`config.mk`:
```
export PLATFORM = asap7
export DESIGN_NAME = led_counter_ctrl
export DESIGN_NICKNAME = d
export VERILOG_FILES = /design/src/rtl/led_ctrl_pkg.sv /design/src/rtl/led_counter_ctrl_tick_gen.sv /design/src/rtl/led_counter_ctrl.sv
export SDC_FILE = /design/constraint.sdc
export NUM_CORES = 1
export LEC_CHECK = 0
export BUFFER_PORTS_ARGS = -buffer_cell BUFx4_ASAP7_75t_R
export CORE_MARGIN = 0.5
export CORE_UTILIZATION = 54
export CORNER = BC
export CTS_BUF_LIST = BUFx16f_ASAP7_75t_R
export DETAILED_ROUTE_END_ITERATION = 10
export HOLD_SLACK_MARGIN = 3.0
export PLACE_DENSITY = 0.88
export SLEW_MARGIN = 20
export SYNTH_ARGS = -nofsm -noshare
export SYNTH_HDL_FRONTEND = slang
export SYNTH_SLANG_ARGS = --single-unit
```
`constraint.sdc`:
```
# times in ps, capacitances in fF
create_clock -name clk -period 233 [get_ports clk]
set_input_delay 23.3 -clock clk [delete_from_list [all_inputs] [get_ports clk]]
set_output_delay 23.3 -clock clk [all_outputs]
set_load 10 [all_outputs]
```
`src/rtl/led_ctrl_pkg.sv`:
```
// Shared types and constants for the LED run/pause/step controller.
// Optional button conditioning: LED_CTRL_DEBOUNCE_EN.
package led_ctrl_pkg;

  typedef enum logic [1:0] {
    IDLE  = 2'd0,
    RUN   = 2'd1,
    PAUSE = 2'd2,
    DONE  = 2'd3
  } state_t;

  localparam int DEF_TICK_DIV   = 10000000;
  localparam int DEF_DEB_CYCLES = 500000;

  function automatic int pre_w(input int div);
    return (div > 1) ? $clog2(div) : 1;
  endfunction

endpackage

```
`src/rtl/led_counter_ctrl_tick_gen.sv`:
```
// Prescaler producing a one-cycle tick every TICK_DIV enabled cycles.
// Optional button conditioning: LED_CTRL_DEBOUNCE_EN.
module tick_gen
  import led_ctrl_pkg::*;
#(
  parameter int TICK_DIV = DEF_TICK_DIV
) (
  input  logic clk,
  input  logic rst,
  input  logic clr,
  input  logic en,
  output logic tick
);

  localparam int PW = pre_w(TICK_DIV);
  localparam logic [PW-1:0] LAST = PW'(TICK_DIV - 1);

  logic [PW-1:0] cnt;

  always_ff @(posedge clk) begin
    if (rst || clr) begin
      cnt <= '0;
    end else if (en) begin
      cnt <= (cnt == LAST) ? '0 : cnt + 1'b1;
    end
  end

  assign tick = en && (cnt == LAST);

endmodule

```
`src/rtl/led_counter_ctrl.sv`:
```
// Run/pause/step sequencer for the prescaled LED counter.
// Define LED_CTRL_DEBOUNCE_EN to condition the push buttons on-chip.
module led_counter_ctrl
  import led_ctrl_pkg::*;
#(
  parameter int WIDTH      = 8,
  parameter int TICK_DIV   = DEF_TICK_DIV,
  parameter int DEB_CYCLES = DEF_DEB_CYCLES
) (
  input  logic             clk,
  input  logic             rst,
  input  logic             btn_start,
  input  logic             btn_pause,
  input  logic             btn_step,
  input  logic             dir,
  input  logic             wrap_en,
  output logic [WIDTH-1:0] led,
  output logic             running,
  output logic             done
);

  logic start_c;
  logic pause_c;
  logic step_c;

`ifdef LED_CTRL_DEBOUNCE_EN
  localparam int CW = pre_w(DEB_CYCLES + 1);
  localparam logic [CW-1:0] CLAST = CW'(DEB_CYCLES - 1);

  logic [2:0] raw;
  logic [2:0] cmd;

  assign raw = {btn_step, btn_pause, btn_start};

  for (genvar i = 0; i < 3; i++) begin : g_deb
    logic          s1;
    logic          s2;
    logic          lvl;
    logic          lvl_d;
    logic          pls;
    logic [CW-1:0] cnt;

    // level changes only after DEB_CYCLES samples disagreeing with it
    always_ff @(posedge clk) begin
      if (rst) begin
        s1    <= 1'b0;
        s2    <= 1'b0;
        lvl   <= 1'b0;
        lvl_d <= 1'b0;
        pls   <= 1'b0;
        cnt   <= '0;
      end else begin
        s1    <= raw[i];
        s2    <= s1;
        lvl_d <= lvl;
        pls   <= lvl && !lvl_d;
        if (s2 != lvl) begin
          if (cnt == CLAST) begin
            lvl <= s2;
            cnt <= '0;
          end else begin
            cnt <= cnt + 1'b1;
          end
        end else begin
          cnt <= '0;
        end
      end
    end

    assign cmd[i] = pls;
  end

  assign start_c = cmd[0];
  assign pause_c = cmd[1];
  assign step_c  = cmd[2];
`else
  assign start_c = btn_start;
  assign pause_c = btn_pause;
  assign step_c  = btn_step;
`endif

  state_t           state;
  state_t           nxt_state;
  logic [WIDTH-1:0] nxt_led;
  logic [WIDTH-1:0] step_val;
  logic [WIDTH-1:0] term_val;
  logic [WIDTH-1:0] load_val;
  logic             stop;
  logic             tick;
  logic             pre_clr;
  logic             pre_en;

  assign step_val = dir ? led - 1'b1 : led + 1'b1;
  assign term_val = dir ? '0 : '1;
  assign load_val = dir ? '1 : '0;
  assign stop     = (led == term_val) && !wrap_en;

  assign pre_en  = (state == RUN);
  assign pre_clr = (state == IDLE) || (state == DONE)
                || ((state == PAUSE) && start_c && !pause_c);

  tick_gen #(
    .TICK_DIV (TICK_DIV)
  ) u_tick (
    .clk  (clk),
    .rst  (rst),
    .clr  (pre_clr),
    .en   (pre_en),
    .tick (tick)
  );

  always_comb begin
    nxt_state = state;
    nxt_led   = led;
    unique case (state)
      IDLE: begin
        if (start_c) begin
          nxt_state = RUN;
          nxt_led   = load_val;
        end
      end
      RUN: begin
        if (tick) begin
          if (stop) nxt_state = DONE;
          else      nxt_led   = step_val;
        end
        // a tick landing on the terminal value beats a same-cycle pause
        if (pause_c && !(tick && stop)) nxt_state = PAUSE;
      end
      PAUSE: begin
        if (step_c) begin
          if (stop) nxt_state = DONE;
          else      nxt_led   = step_val;
        end
        if (start_c && !pause_c) nxt_state = RUN;
      end
      DONE: begin
        if (start_c) begin
          nxt_state = RUN;
          nxt_led   = load_val;
        end
      end
      default: nxt_state = IDLE;
    endcase
  end

  always_ff @(posedge clk) begin
    if (rst) begin
      state   <= IDLE;
      led     <= '0;
      running <= 1'b0;
      done    <= 1'b0;
    end else begin
      state   <= nxt_state;
      led     <= nxt_led;
      running <= (nxt_state == RUN);
      done    <= (nxt_state == DONE);
    end
  end

endmodule

```
==> results of run 1 <==
layout make-up:
type / instances / area share
Clock buffer: 6 / 0.0505
Clock inverter: 2 / 0.00344
Inverter: 20 / 0.0245
Multi-Input combinational cell: 181 / 0.505
Sequential cell: 36 / 0.276
Tap cell: 56 / 0.0428
Timing Repair Buffer: 40 / 0.0979
power breakdown:
part | total (mW) | leakage (nW) | switching (mW) | internal (mW)
clock | 0.343 | 2.04 | 0.106 | 0.237
sequential | 0.269 | 5.94 | 0.0156 | 0.253
combinational | 0.226 | 16.7 | 0.126 | 0.101
total | 0.838 | 24.6 | 0.247 | 0.591
logic make-up (layout without fill, tap and decap cells):
kind of cell	Yosys count	after routing	synth area share
AOI/OAI and AO/OA	55	55	0.194
adders and majority gates	1	1	0.00651
buffers and inverters	29	68	0.0520
DFF	36	36	0.335
xor gates and xnor gates	14	14	0.0716
and+or+nand+nor	111	111	0.341
registers in the layout, summed over array words and instances (netlist names):
name        flops
led             8
state           2
u_tick.cnt     24
running         1
done            1
cells in the final DEF, fill, tap and decap left out, types with 3 or more instances in the layout:
cell type	count
NAND2x1	16
AND4x1	6
NOR3x1	7
AO22x1	4
INVx3	3
OR4x1	8
AND2x2	16
OAI21x1	8
BUFx3	24
AO32x1	4
AND5x1	3
OA21x2	15
AND3x1	15
INVx1	18
BUFx4	16
XNOR2x2	5
BUFx16f	6
OR3x1	20
NOR2x1	12
AO21x1	11
XOR2x2	9
DFFHQNx1	35
AOI21x1	9
OR2x2	4
how the worst max path moves through the flow:
| stage | endpoint | slack [ps] | cells past startpoint |
|---|---|---|---|
| 5_1_grt | led[1] | 6 | 6 |
| 4_1_cts | u_tick.cnt[23] | 12 | 6 |
| 6_report | u_tick.cnt[23] | 11 | 6 |
| 3_3_place_gp | u_tick.cnt[23] | 15 | 6 |
| 3_5_place_dp | u_tick.cnt[23] | 8 | 6 |
| 2_1_floorplan | u_tick.cnt[23] | -6 | 8 |
metal layers:
metal	part of all wire	track usage	up-vias
M7	0	0	-
M6	0	0	0
M5	0.018	0.0262	0
M4	0.10	0.0262	15
M3	0.51	0.200	164
M2	0.37	0.247	1287
M1	-	-	939
metrics by stage:
step                      hold slack [ps]  setup slack (ps)  instance area [um^2]   util  TNS [ps]
after CTS                            6.46              12.3                  38.1  0.667         0
after global routing                 6.02              6.17                  38.1  0.667         0
final                                6.87              11.0                  38.1  0.667         0
after floorplan                      18.0             -5.72                  31.5      -     -13.6
after detailed placement             39.1              8.47                  36.1  0.631         0
after global placement               38.9              14.8                  36.1  0.631         0
worst register-to-register path, stage delays in order (launching register included):
cell and delay (ps):
DFFHQNx1 40, OR4x1 31, OR3x1 25, OR4x1 42
OR4x1 36, XOR2x2 28, AND2x4 13
==> summary.txt, run 1 <==
Outcome
  – Run status: finished clean

Setup path
  – Reg2reg start: u_tick.cnt[8]
  – Slowest cell on crit path: OR4x1
  – Worst r2r path cells: 6
  – Startpoint types: register
  – Buf+Inv Stages, Crit Path: 0
  – Crit path DAT: approximately 240 ps
  – CP top delay family: simple AND/OR/NAND/NOR gates
  – Crit end category: register
  – CP Cell Sequence: OR4x1, OR3x1, OR4x1, OR4x1, XOR2x2, AND2x4
  – Reg-to-reg endpoint: u_tick.cnt[23]
  – Flop2flop setup slack: 11 ps
  – CP max FO: 7
  – Setup CP Type: register to register
  – Critical Path Source: u_tick.cnt[8]
  – CP required: 255 ps
  – CP most frequent cell: OR4x1
  – Critical Path Max Stage Delay: about 42 ps

Synthesis
  – Register bit count reported by yosys: 36
  – Synth unique cells: 30
  – Register area share after synthesis: 0.335
  – Cell area after synthesis: 31.4 um^2
  – Yosys warning total: 1
  – Most frequent cell after synthesis: DFFHQNx1
  – Mean Syn Cell Area: approximately 0.13 um^2
  – Gate count of the mapped netlist: between 200 and 250
  – Syn Nets: between 200 and 300
  – Async set-or-reset flop fraction in the synthesized netlist: 0
  – Leading area contributor after synthesis: DFFHQNx1
  – Synth top area share: 0.335
  – Commonest cells in the netlist: DFFHQNx1 (36), INVx1 (20), OR3x1 (20), AND2x2 (16), NAND2x1 (16)
  – Main synth FF type: DFFHQNx1
  – Synth area leaders: DFFHQNx1 (33%), OR3x1 (5.6%), OA21x2 (4.9%)

Clock network
  – # Post-CTS Setup Buffers: 0
  – Clock Latency Late Sink: between 30 and 40 ps
  – Clock Sinks: 36
  – CTS Root Cell: BUFx16f
  – Worst-path clk slew: slightly below 8 ps
  – CTS Buffer Depth: 2
  – Post-CTS sizing: 0
  – CTS buffer count: 5
  – Hold buffers post-CTS: 0
  – CTS tree: done
  – H-tree depth: 2

Drt
  – M2 WL: 224 um
  – DR vias/cell: 7.05
  – DRC errors left: 0
  – WL per Instance: approximately 1.8 um
  – DR vias: about 2400
  – Total Wirelength: roughly 600 um
  – M4 WL: ~60 um
  – Final ANT Viol Nets: 0
  – M3 WL post-DR: 306 um
  – DRT Pass-1 Iters: 4
  – DR iter-0 viols: slightly below 60

Global route
  – Total GRT Usage: 0.103
  – Total grt overflow: 0
  – First-pass GRT wire length: 986 um
  – Vias in the first global route: between 2000 and 2500
  – Pin count of the biggest net entering global routing: 15

Timing
  – Worst slew margin: 0.777
  – Fin crit period: ~220 ps
  – Final period utilization: 0.953
  – Final setup violation count: 0
  – Fmax: roughly 4500 MHz
  – Setup Skew: around 2.6 ps
  – Slew @ Worst Pin: 71.3 ps
  – Final hold vios: 0
  – Slew Limit Fails: 0
  – RSZ-0062 raised after global routing: no

Layout
  – Final nets: roughly 300
  – Area Overhead vs Synth: 21.5%
  – Area of the multi-input gates: 19.2 um^2
  – Layout Cells excl Fill: between 300 and 400
  – FF+latch area: around 11 um^2
  – Number of diodes: 0
  – Share of cells above drive strength 1: 0.365
  – FILL cells: 266

Die
  – Die area: roughly 74 um^2
  – Starting Density: 0.549
  – Rows: 28
  – Boundary pin count: 17
  – Chip Height: 8.62 um
  – Core region area: roughly 57 um^2
  – Die W: between 8 and 9 um

Job
  – Max_cap viols: 0

Pwr
  – Static Leak: 24.6 nW
  – P per Cell Area: roughly 22000 mW/mm^2
  – Max IR drop VDD: approximately 7100 uV
  – Tot Pwr: between 0.8 and 0.9 mW

Placed design
  – RD Place Congestion: about 0.58
  – Dpl cells: roughly 330
  – HPWL after detailed placement: 429 um
  – Port-buffer cells: 16

Worst hold path
  – Hold WC Path Type: input pin to register
  – Hold_sp: rst
  – Hold path depth: 2
  – Hold endpoint: led[4]
Power figures use the tool's default switching activity.
==> inputs of run 2 (changes only) <==
--- a/config.mk
+++ b/config.mk
@@ -6,8 +6,10 @@
 export NUM_CORES = 1
 export LEC_CHECK = 0
 export BUFFER_PORTS_ARGS = -buffer_cell BUFx4_ASAP7_75t_R
+export CELL_PAD_IN_SITES_DETAIL_PLACEMENT = 2
+export CELL_PAD_IN_SITES_GLOBAL_PLACEMENT = 2
 export CORE_MARGIN = 0.5
-export CORE_UTILIZATION = 54
+export CORE_UTILIZATION = 36
 export CORNER = BC
 export CTS_BUF_LIST = BUFx16f_ASAP7_75t_R
 export DETAILED_ROUTE_END_ITERATION = 10
==> summary.txt, run 2 (synthesis results as in run 1) <==
Pwr
  – Tot Pwr: 0.801 mW
  – Static Leak: ~25 nW
  – P per Cell Area: approximately 21000 mW/mm^2
  – Max IR drop VDD: about 6000 uV

Setup path
  – Slowest cell on crit path: DFFHQNx1
  – Worst r2r path cells: 7
  – CP required: ~250 ps
  – Crit end category: register
  – Critical Path Max Stage Delay: roughly 41 ps
  – Startpoint types: register
  – Crit path DAT: 247 ps
  – CP max FO: 5
  – CP Cell Sequence: OR4x1, OR3x1, OR4x1, BUFx3, OR3x1, XOR2x2, AND2x2
  – Setup CP Type: register to register

Drt
  – DR vias/cell: 6.54
  – DRC errors left: 0
  – WL per Instance: 1.99 um
  – Final ANT Viol Nets: 0
  – DR iter-0 viols: 28
  – Total Wirelength: 709 um
  – DR vias: roughly 2300
  – DRT Pass-1 Iters: 3

Clock network
  – # Post-CTS Setup Buffers: 0
  – CTS tree: done
  – Post-CTS sizing: 0
  – Hold buffers post-CTS: 0
  – Clock Latency Late Sink: 32 ps
  – Clock Sinks: 36
  – CTS buffer count: 5
  – Worst-path clk slew: 8 ps
  – H-tree depth: 2
  – CTS Root Cell: BUFx16f
  – CTS Buffer Depth: 2

Timing
  – RSZ-0062 raised after global routing: no
  – Fin crit period: 226 ps
  – Slew @ Worst Pin: just over 70 ps
  – Final hold vios: 0
  – Worst slew margin: 0.774
  – Fmax: approximately 4400 MHz
  – Final setup violation count: 0
  – Final period utilization: 0.968
  – Setup Skew: roughly 2.7 ps
  – Slew Limit Fails: 0

Die
  – Boundary pin count: 17
  – Starting Density: 0.368
  – Chip Height: 10.3 um
  – Rows: 34
  – Die W: approximately 10 um
  – Core region area: around 85 um^2
  – Die area: 107 um^2

Global route
  – Vias in the first global route: between 2000 and 2500
  – Total GRT Usage: 0.0854
  – First-pass GRT wire length: approximately 1.2 mm
  – Total grt overflow: 0
  – Pin count of the biggest net entering global routing: 15

Layout
  – Share of cells above drive strength 1: 0.372
  – Top reg by flops: u_tick.cnt
  – Final nets: about 300
  – Max reg flops: 24
  – Area Overhead vs Synth: 22.5%
  – Top Registers: u_tick.cnt: 24 flops, led: 8 flops, state: 2 flops
  – Most common cell after layout, fill and taps aside: DFFHQNx1
  – Most frequent cells in the layout: DFFHQNx1 (35), BUFx3 (27), OR3x1 (20), INVx1 (18)
  – Number of diodes: 0
  – Final instance area: between 30 and 40 um^2

Job
  – Max_cap viols: 0

Worst hold path
  – Hold WC Path Type: input pin to register
  – Hold path depth: 2

Placed design
  – HPWL after detailed placement: 508 um
  – Port-buffer cells: 16
  – Post-DP Area: between 30 and 40 um^2
  – RD Place Congestion: 0.494

Outcome
  – Run status: finished clean
## run 2: worst paths after layout
path / start / end / slack (ps)
worst max register to register: u_tick.cnt[8] / u_tick.cnt[20] / 7
worst min register to register: u_tick.cnt[22] / u_tick.cnt[22] / 48
worst max-delay path: u_tick.cnt[8] / u_tick.cnt[20] / 7
worst min-delay path: rst / led[4] / 7
## run 2: power by group
| group | leakage (nW) | internal, mW | switching [mW] |
|---|---|---|---|
| combinational | 17.0 | 0.102 | 0.128 |
| sequential | 5.94 | 0.253 | 0.0134 |
| clock | 1.73 | 0.199 | 0.106 |
## run 2: final cells by class
cell class / instances / area, um^2
clock inverter: 3 / 0.175
fill: 547 / 46.8
inverter: 20 / 0.933
tap: 68 / 1.98
sequential: 36 / 10.5
timing repair buffer: 43 / 3.99
clock buffer: 5 / 1.60
multi-input combinational: 181 / 19.2
## run 2: per-layer routing
metal / vias to the layer above / routed length (um) / global-route usage
M7: - / 0 / 0
M2: 1321 / 283 / 0.182
M6: 0 / 0 / 0
M4: 16 / 21 / 0.0161
M3: 48 / 391 / 0.193
M5: 0 / 12 / 0.0171
M1: 945 / - / -
## run 2: critical path, delay by kind of cell (launching register included)
kind          cells  cell delay, ps
xor+xnor          1              24
flops             1              41
simple gates      5             129
buf+inv           1              21
## run 2: metrics by stage
stage / hold slack (ps) / utilization / std cells / setup TNS, ps / worst slack (ps)
after detailed placement: 40.1 / 0.429 / 347 / -0.863 / -0.863
after CTS: 6.83 / 0.450 / 355 / 0 / 1.62
after global placement: 39.9 / 0.429 / 347 / 0 / 4.31
final: 7.44 / 0.451 / 356 / 0 / 7.40
after global routing: 7.92 / 0.451 / 356 / 0 / 1.08
after floorplan: 18.0 / - / 246 / -13.6 / -5.72
==> inputs of run 3 (changes only) <==
--- a/config.mk
+++ b/config.mk
@@ -6,6 +6,7 @@
 export NUM_CORES = 1
 export LEC_CHECK = 0
 export BUFFER_PORTS_ARGS = -buffer_cell BUFx4_ASAP7_75t_R
+export CAP_MARGIN = 25
 export CELL_PAD_IN_SITES_DETAIL_PLACEMENT = 2
 export CELL_PAD_IN_SITES_GLOBAL_PLACEMENT = 2
 export CORE_MARGIN = 0.5
@@ -14,7 +15,7 @@
 export CTS_BUF_LIST = BUFx16f_ASAP7_75t_R
 export DETAILED_ROUTE_END_ITERATION = 10
 export HOLD_SLACK_MARGIN = 3.0
-export PLACE_DENSITY = 0.88
+export PLACE_DENSITY_LB_ADDON = 0.1
 export SLEW_MARGIN = 20
 export SYNTH_ARGS = -nofsm -noshare
 export SYNTH_HDL_FRONTEND = slang
==> constraint.sdc (replaced) <==
# times in ps, capacitances in fF
create_clock -name clk -period 200 [get_ports clk]
set_input_delay 20 -clock clk [delete_from_list [all_inputs] [get_ports clk]]
set_output_delay 20 -clock clk [all_outputs]
set_load 10 [all_outputs]
==> summary.txt, run 3 (synthesis results as in run 1) <==
Outcome
  – Run status: finished with violations
  – Failing checks: setup timing

Setup path
  – CP required: approximately 220 ps
  – Critical Path Source: u_tick.cnt[7]
  – CP max FO: 5
  – Crit end category: register
  – Crit path DAT: approximately 230 ps
  – Setup CP Type: register to register
  – Startpoint types: register
  – Reg2reg start: u_tick.cnt[7]

Clock network
  – Clock Latency Late Sink: roughly 33 ps
  – H-tree depth: 2
  – CTS Buffer Depth: 2
  – CTS tree: done
  – CTS buffer count: 5
  – Clock Sinks: 36
  – CTS Root Cell: BUFx16f
  – Worst-path clk slew: around 10 ps

Global route
  – Total GRT Usage: 0.0944
  – Total grt overflow: 0
  – First-pass GRT wire length: ~1.3 mm
  – Global Route M4 Usage: 0.0195
  – GR Util M2: 0.201
  – GRT M3 Usage: 0.214
  – Pin count of the biggest net entering global routing: 15
  – Vias in the first global route: 2620
  – Layer with the highest usage: M3

Layout
  – FF+latch area: 10.5 um^2
  – Share of cells above drive strength 1: 0.503
  – Area Overhead vs Synth: 43.4%
  – Number of diodes: 0
  – Final nets: ~350
  – Area of the multi-input gates: 20.0 um^2
  – Top Registers: u_tick.cnt: 24 flops, led: 8 flops, state: 2 flops
  – Max reg flops: 24
  – FILL cells: just under 600
  – Most common cell after layout, fill and taps aside: BUFx3
  – Most frequent cells in the layout: BUFx3 (76), DFFHQNx1 (34), OR3x1 (18)
  – Top reg by flops: u_tick.cnt

Timing
  – RSZ-0062 raised after global routing: yes
  – Worst slew margin: 0.825
  – Final period utilization: 1.05
  – Accumulated negative setup slack: -52.9 ps
  – Slew Limit Fails: 0
  – Final setup violation count: 12
  – Slew @ Worst Pin: about 56 ps
  – Final hold vios: 0
  – Fmax: between 4000 and 5000 MHz
  – Setup ws final: -9.36 ps
  – Setup Skew: around 3.2 ps
  – Fin crit period: ~210 ps

Die
  – Die area: 107 um^2
  – Core region area: around 85 um^2
  – Chip Height: approximately 10 um
  – Die W: 10.3 um
  – Boundary pin count: 17
  – Starting Density: 0.368
  – Rows: 34

Job
  – Max_cap viols: 0

Placed design
  – Port-buffer cells: 16
  – HPWL after detailed placement: slightly below 600 um
  – RD Place Congestion: 0.530

Drt
  – DRC errors left: 0
  – DR vias/cell: around 6.3
  – DRT Pass-1 Iters: 3
  – Total Wirelength: 840 um
  – Final ANT Viol Nets: 0
  – DR iter-0 viols: 30
  – DR vias: roughly 2600
  – WL per Instance: 2.03 um

Pwr
  – Static Leak: approximately 33 nW
  – P per Cell Area: about 23000 mW/mm^2
  – Max IR drop VDD: about 7300 uV
  – Tot Pwr: ~1.0 mW

Worst hold path
  – Hold WC Path Type: input pin to register
  – Hold_sp: rst
## run 3: cell count changes in the layout (fill, tap and decap cells not counted), sizes merged
cell	change
BUF	+58
INV	-1
OR4	+1
## run 3: layout make-up
| type | instances | share of cell area |
|---|---|---|
| multi-input combinational | 182 | 0.444 |
| inverter | 20 | 0.0224 |
| timing repair buffer | 100 | 0.208 |
| tap | 68 | 0.0441 |
| clock buffer | 6 | 0.0428 |
| clock inverter | 2 | 0.00421 |
| sequential | 36 | 0.234 |
## run 3: metal layers
layer	vias to the layer above	wire, um	share of wire
M1	1064	-	-
M2	1462	349	0.42
M3	57	458	0.55
M4	14	23	0.027
M5	0	9	0.011
M6	0	0	0
M7	-	0	0
## run 3: per-stage QoR
stage	instances	worst slack [ps]	utilization	cell area, um^2	hold WS (ps)
CTS	405	-7.02	0.514	43.8	13.9
global placement	385	-23.7	0.470	40.1	37.0
finish	414	-9.36	0.528	45.0	14.7
floorplan	246	-38.7	-	31.7	14.7
global route	414	-15.7	0.528	45.0	15.2
detailed placement	385	-29.3	0.470	40.1	36.9
## run 3: report_power, final
group / internal (mW) / switching, mW
sequential: 0.294 / 0.0122
combinational: 0.157 / 0.165
clock: 0.280 / 0.137
## run 3: worst paths after layout
path / cells past startpoint / to / slack (ps)
setup reg to reg: 6 / u_tick.cnt[23] / -9
hold reg to reg: 2 / u_tick.cnt[10] / 55
hold / removal: 3 / led[4] / 15
setup / recovery: 6 / u_tick.cnt[23] / -9
## run 3: repair_timing
item                                    in CTS  in global routing
endpoints found under the setup margin      19                 19
gates cloned                                 1                  0
hold endpoints to repair                     1                  0
pin swaps                                   26                 25
setup buffers                               10                  9
resized for setup                            6                  4
hold buffers                                 1                  0
## run 3: worst max-delay path, stage by stage, from the launching register on
cell,delay [ps]
DFFHQNx1,38
OR4x1,32
OR3x1,24
OR4x2,35
OR4x1,30
XOR2x2,26
AND2x4,13
